--- config.mk ---
export PLATFORM = ihp-sg13g2
export DESIGN_NAME = s4_writeback_regfile
export DESIGN_NICKNAME = d
export VERILOG_FILES = /design/src/rtl/datapath_pkg.sv /design/src/rtl/s4_writeback_regfile_read_port.sv /design/src/rtl/s4_writeback_regfile.sv
export SDC_FILE = /design/constraint.sdc
export NUM_CORES = 2
export LEC_CHECK = 0
export BUFFER_PORTS_ARGS = -buffer_cell sg13g2_buf_2
export CORE_ASPECT_RATIO = 1.75
export CORE_MARGIN = 20
export CORE_UTILIZATION = 65
export DETAILED_ROUTE_END_ITERATION = 8
export PLACE_DENSITY_LB_ADDON = 0.25
export RECOVER_POWER = 50
export SETUP_SLACK_MARGIN = 0.1
export SLEW_MARGIN = 5
export SYNTH_ARGS = -nofsm -noshare
export SYNTH_HDL_FRONTEND = slang
export SYNTH_HIERARCHICAL = 1
export SYNTH_SLANG_ARGS = --single-unit
--- constraint.sdc ---
create_clock -name clk -period 4.3 [get_ports clk]
set_input_delay 0.645 -clock clk [delete_from_list [all_inputs] [get_ports clk]]
set_output_delay 0.645 -clock clk [all_outputs]
set_load 0.02 [all_outputs]
--- src/rtl/datapath_pkg.sv ---
// Shared datapath geometry and types for the writeback/register-file slice.
package datapath_pkg;

  localparam int DATA_W_DEF = 32;
  localparam int ADDR_W_DEF = 5;

  typedef logic [DATA_W_DEF-1:0] word_t;
  typedef logic [ADDR_W_DEF-1:0] regaddr_t;

  // Architectural zero register: reads as 0, writes are discarded.
  localparam regaddr_t REG_ZERO = '0;

endpackage

--- src/rtl/s4_writeback_regfile_read_port.sv ---
// One register-file read port: r0 forcing plus optional same-cycle write-through.
// Bypass behaviour is selected by the WB_BYPASS_EN macro.
module wb_read_port
  import datapath_pkg::*;
#(
  parameter int DATA_W = DATA_W_DEF,
  parameter int ADDR_W = ADDR_W_DEF
) (
  input  logic [ADDR_W-1:0] rd_addr,
  input  logic [DATA_W-1:0] stored,
  input  logic              wr_live,
  input  logic [ADDR_W-1:0] wb_sel,
  input  logic [DATA_W-1:0] wb_data,
  output logic [DATA_W-1:0] rd_data
);

  logic is_zero;
  logic hit;

  assign is_zero = (rd_addr == ADDR_W'(REG_ZERO));
  assign hit     = wr_live && (wb_sel == rd_addr) && !is_zero;

`ifdef WB_BYPASS_EN
  always_comb begin
    rd_data = stored;
    if (is_zero) rd_data = '0;
    else if (hit) rd_data = wb_data;
  end
`else
  // Without bypass the write becomes visible from the next cycle only.
  logic unused_bypass;
  assign unused_bypass = hit ^ (^wb_data);

  always_comb begin
    rd_data = stored;
    if (is_zero) rd_data = '0;
  end
`endif

endmodule

--- src/rtl/s4_writeback_regfile.sv ---
// Stage-4 writeback register file: one write port, two combinational read ports.
// Define WB_BYPASS_EN to forward same-cycle writes to matching reads.
module s4_writeback_regfile
  import datapath_pkg::*;
#(
  parameter int DATA_W = DATA_W_DEF,
  parameter int ADDR_W = ADDR_W_DEF
) (
  input  logic              clk,
  input  logic              rst,
  input  logic [DATA_W-1:0] wb_data,
  input  logic [ADDR_W-1:0] wb_sel,
  input  logic              wb_en,
  input  logic [ADDR_W-1:0] rd_addr_a,
  input  logic [ADDR_W-1:0] rd_addr_b,
  output logic [DATA_W-1:0] rd_data_a,
  output logic [DATA_W-1:0] rd_data_b,
  output logic [31:0]       wr_count,
  output logic              r0_drop
);

  localparam int NREGS = 2 ** ADDR_W;

  logic [DATA_W-1:0] regs_p1 [NREGS];
  logic [31:0]       wr_count_p1;
  logic              r0_drop_p1;

  logic sel_zero;
  logic commit;
  logic wr_live;

  assign sel_zero = (wb_sel == ADDR_W'(REG_ZERO));
  assign commit   = wb_en && !sel_zero;
  // Reads during reset come from the array only; the lost write is never forwarded.
  assign wr_live  = wb_en && !rst;

  // ---- stage 4 commit: write latency one cycle ----
  always_ff @(posedge clk) begin
    if (rst) begin
      for (int i = 0; i < NREGS; i++) regs_p1[i] <= '0;
      wr_count_p1 <= '0;
      r0_drop_p1  <= 1'b0;
    end else begin
      r0_drop_p1 <= wb_en && sel_zero;
      if (commit) begin
        regs_p1[wb_sel] <= wb_data;
        wr_count_p1     <= wr_count_p1 + 32'd1;
      end
    end
  end

  assign wr_count = wr_count_p1;
  assign r0_drop  = r0_drop_p1;

  wb_read_port #(
    .DATA_W (DATA_W),
    .ADDR_W (ADDR_W)
  ) u_port_a (
    .rd_addr (rd_addr_a),
    .stored  (regs_p1[rd_addr_a]),
    .wr_live (wr_live),
    .wb_sel  (wb_sel),
    .wb_data (wb_data),
    .rd_data (rd_data_a)
  );

  wb_read_port #(
    .DATA_W (DATA_W),
    .ADDR_W (ADDR_W)
  ) u_port_b (
    .rd_addr (rd_addr_b),
    .stored  (regs_p1[rd_addr_b]),
    .wr_live (wr_live),
    .wb_sel  (wb_sel),
    .wb_data (wb_data),
    .rd_data (rd_data_b)
  );

endmodule

==> Word level (Yosys, flattened, before mapping) <==
Memories as Yosys holds them, arrays and structs flattened.
Cells that the tools add are included.
{ "totals": {"ff_bits": 33, "latchBits": 0, "ramBits": 1024, "romBits": 0, "in_bits": 50, "out_inout_bits": 97, "elab_cells": 21, "memories": 1} }
{ "mem_list": {"columns": ["name", "depth", "word_bits", "rd", "rd_ports_with_merged_regs", "wr", "line_no", "rtl"], "rows": [
  ["regs_p1", 32, 32, 2, 0, 32, "s4_writeback_regfile.sv:24", "logic [DATA_W-1:0] regs_p1 [NREGS];"]
]} }
{ "classes": {"addsub": 1, "n_mul": 0, "n_div": 0, "magnitude_cmp": 0, "n_eq_ne": 0, "shifts": 0, "n_mux": 10, "n_bitwise": 0, "reduce_logical": 7} }
{ "op_table": {"columns": ["op", "n"], "rows": [
  ["two-way mux 32 bit", 3],
  ["adder 32 x 1 -> 32 bit, second input constant", 1],
  ["OR reduction 32 bit", 1],
  ["zero test 5 bit", 3],
  ["two-way mux 1 bit", 6],
  ["two-way mux 5 bit", 1],
  ["logical AND 1 bit", 2],
  ["zero test 1 bit", 1]
]} }

==> Longest topological paths before layout <==
{ "depth": {"word_depth": 8, "mapped_depth": 11, "depth_no_buf": 7} }

==> Cells and area by module <==
The synthesis kept the hierarchy.
{ "by_module_without_submodules": {"columns": ["mod", "instances", "cells_per_inst", "area_per_inst_um2"], "rows": [
  ["s4_writeback_regfile", 1, 6140, 110930.6],
  ["wb_read_port", 2, 72, 584.2]
]} }

==> Least setup slack after synthesis <==
OpenSTA, ideal clock, no wires.
{ "synth_path": {"kind": "input-to-output", "from": "input port rd_addr_a[2]", "to": "output port rd_data_a[13]", "t_arrival_ns": 1.764, "t_required_ns": 3.655, "setup_slack_ns": 1.891, "stages": 8, "n_path_buf": 3, "path_cell_list": "buf_4 > buf_2 > buf_4 > mux4_1 > mux2_1 > mux4_1 > inv_1 > a21oi_1"} }
{ "synth_via": {"elab_chain_cells": 2} }
{ "synth_lines": {"columns": ["element", "line_no", "rtl"], "rows": [
  ["from (decl)", "s4_writeback_regfile.sv:14", "input logic [ADDR_W-1:0] rd_addr_a,"],
  ["memory read (32 x 32 bit) or zero test 5 bit (tied branches)", null, null],
  ["two-way mux 32 bit (*)", "s4_writeback_regfile_read_port.sv:36", "if (is_zero) rd_data = '0;"],
  ["to (decl)", "s4_writeback_regfile.sv:16", "output logic [DATA_W-1:0] rd_data_a,"]
]} }
Every way passes the cells marked *; elsewhere a longest branch is shown, timed or not.

==> Worst setup path after layout <==
{ "layout_path": {"from": "input port rd_addr_a[2]", "to": "output port rd_data_a[0]"} }
Same word-level chain as after synthesis.

==> results_tabular.tex <==
\begin{tabular}{lr}
\hline
Metric & Value \\
\hline
\multicolumn{2}{l}{\textbf{Worst setup path}} \\
\quad RR Endpoint & wr\_count[28] \\
\quad Reg2Reg Depth & 6 \\
\quad Critical setup path kind & input port to primary output \\
\quad Worst Path Arrival & 2940 ps \\
\quad Most used cell, CP & sg13g2\_buf\_2 \\
\quad Slowest stage delay, CP & 900 ps \\
\quad Critical Path Source Type & input port \\
\quad Worst path cell trace & buf\_2 -> buf\_2 -> buf\_1 -> nor4\_2 -> buf\_2 -> buf\_2 -> a21oi\_1 -> buf\_2 \\
\quad Timing startpoint of the critical path & rd\_addr\_a[2] \\
\quad R2R setup slack & 2520 ps \\
\quad Capturing element type of the critical path & primary output \\
\quad Reg2reg start & wr\_count[3] \\
\quad Crit path max fanout & 12 \\
\quad Required @ worst endpoint & 3650 ps \\
\quad CP Capture Point & rd\_data\_a[0] \\
\quad Critical-path cell with the highest stage delay & sg13g2\_nor4\_2 \\
\multicolumn{2}{l}{\textbf{Timing}} \\
\quad Final worst path period share & 0.833 \\
\quad Worst slew pin tran & 1400 ps \\
\quad Max-fanout violation count & 2 \\
\quad \# setup viols final & 0 \\
\quad RSZ-0062 raised after global routing & no \\
\quad Post-layout minimum cycle time & 3580 ps \\
\quad Maximum operating frequency & 0.279 GHz \\
\quad Worst Clk Skew & 14.9 ps \\
\quad Max-slew violation count & 0 \\
\quad Worst slew margin relative to its limit & 0.440 \\
\quad Number of failing hold endpoints at the final stage & 0 \\
\quad Setup\_tns & 0 ps \\
\multicolumn{2}{l}{\textbf{Run status}} \\
\quad Result of the run & finished, violations left \\
\quad Violated checks & max-fanout violations \\
\multicolumn{2}{l}{\textbf{Floorplan}} \\
\quad Number of top-level pins & 147 \\
\quad Chip width & 354 um \\
\quad Initial Util & 0.657 \\
\quad Core box area & 171000 um\^{}2 \\
\quad Die Y & 589 um \\
\quad Number of tap cells added at floorplan & 0 \\
\quad Total number of placement rows & 144 \\
\quad Die area & 209000 um\^{}2 \\
\multicolumn{2}{l}{\textbf{Placed design}} \\
\quad Final weighted congestion of routability-driven global placement & 0.535 \\
\quad Detailed Place HPWL & 225 mm \\
\quad Placed Cells incl. Taps & 7673 \\
\quad Buffers on Ports & 146 \\
\quad Placement-stage cell area & 120000 um\^{}2 \\
\multicolumn{2}{l}{\textbf{GRT}} \\
\quad First-pass GRT wire length & 423 mm \\
\quad Largest net degree at the start of global routing & 17 \\
\quad Congestion Overflow GR & 0 \\
\quad Via count of the first global-routing pass & 50900 \\
\quad Overall fraction of global-route tracks in use & 0.178 \\
\quad Initial antenna violation count & 6 \\
\multicolumn{2}{l}{\textbf{Finish}} \\
\quad \# nets final & 7903 \\
\quad Final-layout fill cell count & 7079 \\
\quad Non-filler cells in the finished layout & 7861 \\
\quad Area Growth Syn to Fin & 14.3\% \\
\quad Fraction of layout cells with a size suffix above 1 & 0.0446 \\
\quad Design Area, Final & 128000 um\^{}2 \\
\quad Share of the core filled with cells in the final layout & 0.751 \\
\multicolumn{2}{l}{\textbf{Routing}} \\
\quad Starting DRT DRC Count & 5250 \\
\quad Drt first pass iters & 6 \\
\quad Total wire length & 295 mm \\
\quad Metal4 Wirelength & 32.6 mm \\
\quad DRC violation count after routing & 0 \\
\quad Metal3 wire len & 121 mm \\
\quad Detail Route Antenna Nets & 0 \\
\quad Via count & 54900 \\
\quad Per-cell routed wire length & 37.6 um \\
\quad Total routed wire length on the Metal2 layer & 141 mm \\
\quad Mean number of vias per cell & 6.98 \\
\multicolumn{2}{l}{\textbf{Clocking}} \\
\quad Post-CTS sizing & 0 \\
\quad CTS tree & done \\
\quad Cts bufs inserted & 178 \\
\quad H-Tree Level Count & 5 \\
\quad Post-CTS Hold Fix Bufs & 0 \\
\quad Total number of clock tree sinks & 1025 \\
\quad Library cell used as clock root buffer & sg13g2\_buf\_16 \\
\quad Largest buffer count on any clock path & 4 \\
\quad Number of setup buffers added after CTS & 0 \\
\quad Register clock-pin slew on the reported worst setup and hold paths & 20 ps \\
\quad Source-to-sink clock delay at the later pin of the worst-skew pair & 420 ps \\
\multicolumn{2}{l}{\textbf{Run}} \\
\quad Max-cap viol count & 0 \\
\multicolumn{2}{l}{\textbf{Synth}} \\
\quad Instance count of the mapped netlist & 6284 \\
\quad Leading area contributor after synthesis & sg13g2\_dfrbpq\_1 \\
\quad Share of the synthesized area in the top cell type & 0.448 \\
\quad Unique cell type count in the Yosys netlist & 37 \\
\quad Count of warnings emitted by yosys & 5 \\
\quad Cell area after synthesis & 112000 um\^{}2 \\
\quad Seq/Total Area, Yosys & 0.448 \\
\quad FF+latch count, synth & 1025 \\
\quad Most area-consuming cells after synthesis & sg13g2\_dfrbpq\_1, sg13g2\_mux4\_1, sg13g2\_o21ai\_1 \\
\quad Mapped Avg Cell Area & 17.8 um\^{}2 \\
\multicolumn{2}{l}{\textbf{Worst hold path}} \\
\quad Class of the worst hold path & flop to flop \\
\quad Launch point of the worst hold path & regs\_p1[3][7] \\
\multicolumn{2}{l}{\textbf{Power and ir drop}} \\
\quad Power per unit of standard cell area & 187 nW/um\^{}2 \\
\quad Lkg Pwr & 3440 nW \\
\quad Max rail drop VDD & 8560 uV \\
\quad Overall power consumption & 23.9 mW \\
\hline
\end{tabular}
-- placed cells by master, fill, tap and decap left out, types with 4 or more instances in the layout --
cell type | synthesis | layout
sg13g2_nor3_1 | 19 | 19
sg13g2_nor4_2 | 5 | 5
sg13g2_buf_2 | 195 | 154
sg13g2_a21o_1 | 7 | 7
sg13g2_nor4_1 | 7 | 7
sg13g2_mux4_1 | 434 | 434
sg13g2_o21ai_1 | 1104 | 1104
sg13g2_a221oi_1 | 71 | 71
sg13g2_nor2_1 | 80 | 80
sg13g2_a21oi_1 | 141 | 144
sg13g2_and2_1 | 8 | 8
sg13g2_buf_16 | 1 | 180
sg13g2_nand3b_1 | 4 | 4
sg13g2_a22oi_1 | 97 | 97
sg13g2_mux2_1 | 211 | 211
sg13g2_nand2_1 | 1046 | 1046
sg13g2_antennanp | 0 | 7
sg13g2_inv_1 | 107 | 109
sg13g2_buf_4 | 177 | 5
sg13g2_buf_1 | 304 | 934
sg13g2_or3_1 | 12 | 12
sg13g2_tiehi | 1 | 1025
sg13g2_dfrbpq_1 | 1025 | 1025
sg13g2_nand4_1 | 13 | 13
sg13g2_nand2b_1 | 1061 | 1061
sg13g2_or2_1 | 14 | 14
sg13g2_nand3_1 | 20 | 20
sg13g2_nor2b_1 | 35 | 35
sg13g2_xor2_1 | 18 | 18
-- area by class of cell --
cell class                      count  area, um^2  share of cell area
Clock buffer                      180        8160              0.0637
Timing Repair Buffer             1094        8270              0.0645
Multi-Input combinational cell   4419       53400               0.417
Clock inverter                      1        5.44           0.0000425
Sequential cell                  1025       50200               0.392
Tie cell                         1025        7440              0.0580
Antenna cell                        7        38.1            0.000297
Inverter                          110         602             0.00470
-- cells by family after synthesis --
| family | synth area share |
|---|---|
| compound gates | 0.121 |
| xor+xnor | 0.00259 |
| buf+inv | 0.0751 |
| flops | 0.448 |
| mux | 0.182 |
| other cells | 0.0000647 |
| simple gates | 0.172 |
-- cell usage after synthesis, drive strengths merged --
cell	n
a21o	7
a21oi	145
a221oi	71
a22oi	97
and2	8
and3	2
and4	1
buf	729
dfrbpq	1025
inv	110
mux2	211
mux4	434
nand2	1046
nand2b	1061
nand3	20
nand3b	4
nand4	13
nor2	81
nor2b	35
nor3	19
nor4	12
o21ai	1104
or2	14
or3	12
or4	2
tiehi	1
xnor2	2
xor2	18
-- how the worst min path moves through the flow --
stage | end | cells past startpoint
finish | regs_p1[3][7] | 2
global route | regs_p1[11][0] | 3
CTS | regs_p1[10][0] | 3
detailed placement | regs_p1[21][28] | 2
global placement | regs_p1[1][14] | 2
floorplan | regs_p1[13][9] | 2
-- through the flow --
step / worst slack (ps) / hold WS [ps]
global route: 715 / 277
floorplan: 1890 / 285
global placement: 850 / 297
detailed placement: 849 / 302
CTS: 842 / 296
finish: 717 / 313
-- critical path, delay by kind of cell --
family	cells	cell delay, ps
compound gates	1	140
simple gates	1	900
buf+inv	6	1230
-- report_power, final --
part,internal [mW],switching (mW)
Clock,6.09,3.10
Combinational,0.801,0.863
Sequential,13.0,0.0388
Total,19.9,4.00
-- flip-flops by register name, summed over array words and instances, names as in the netlist --
name      count
regs_p1     992
wr_count     32
r0_drop       1
-- layer usage --
metal,GRT usage,part of all wire,vias to the layer above
Metal1,-,-,25200
Metal5,0.000552,0.0038,-
Metal4,0.0277,0.11,109
Metal3,0.261,0.41,3697
Metal2,0.446,0.48,25900
(Power assumes the default switching activity.)
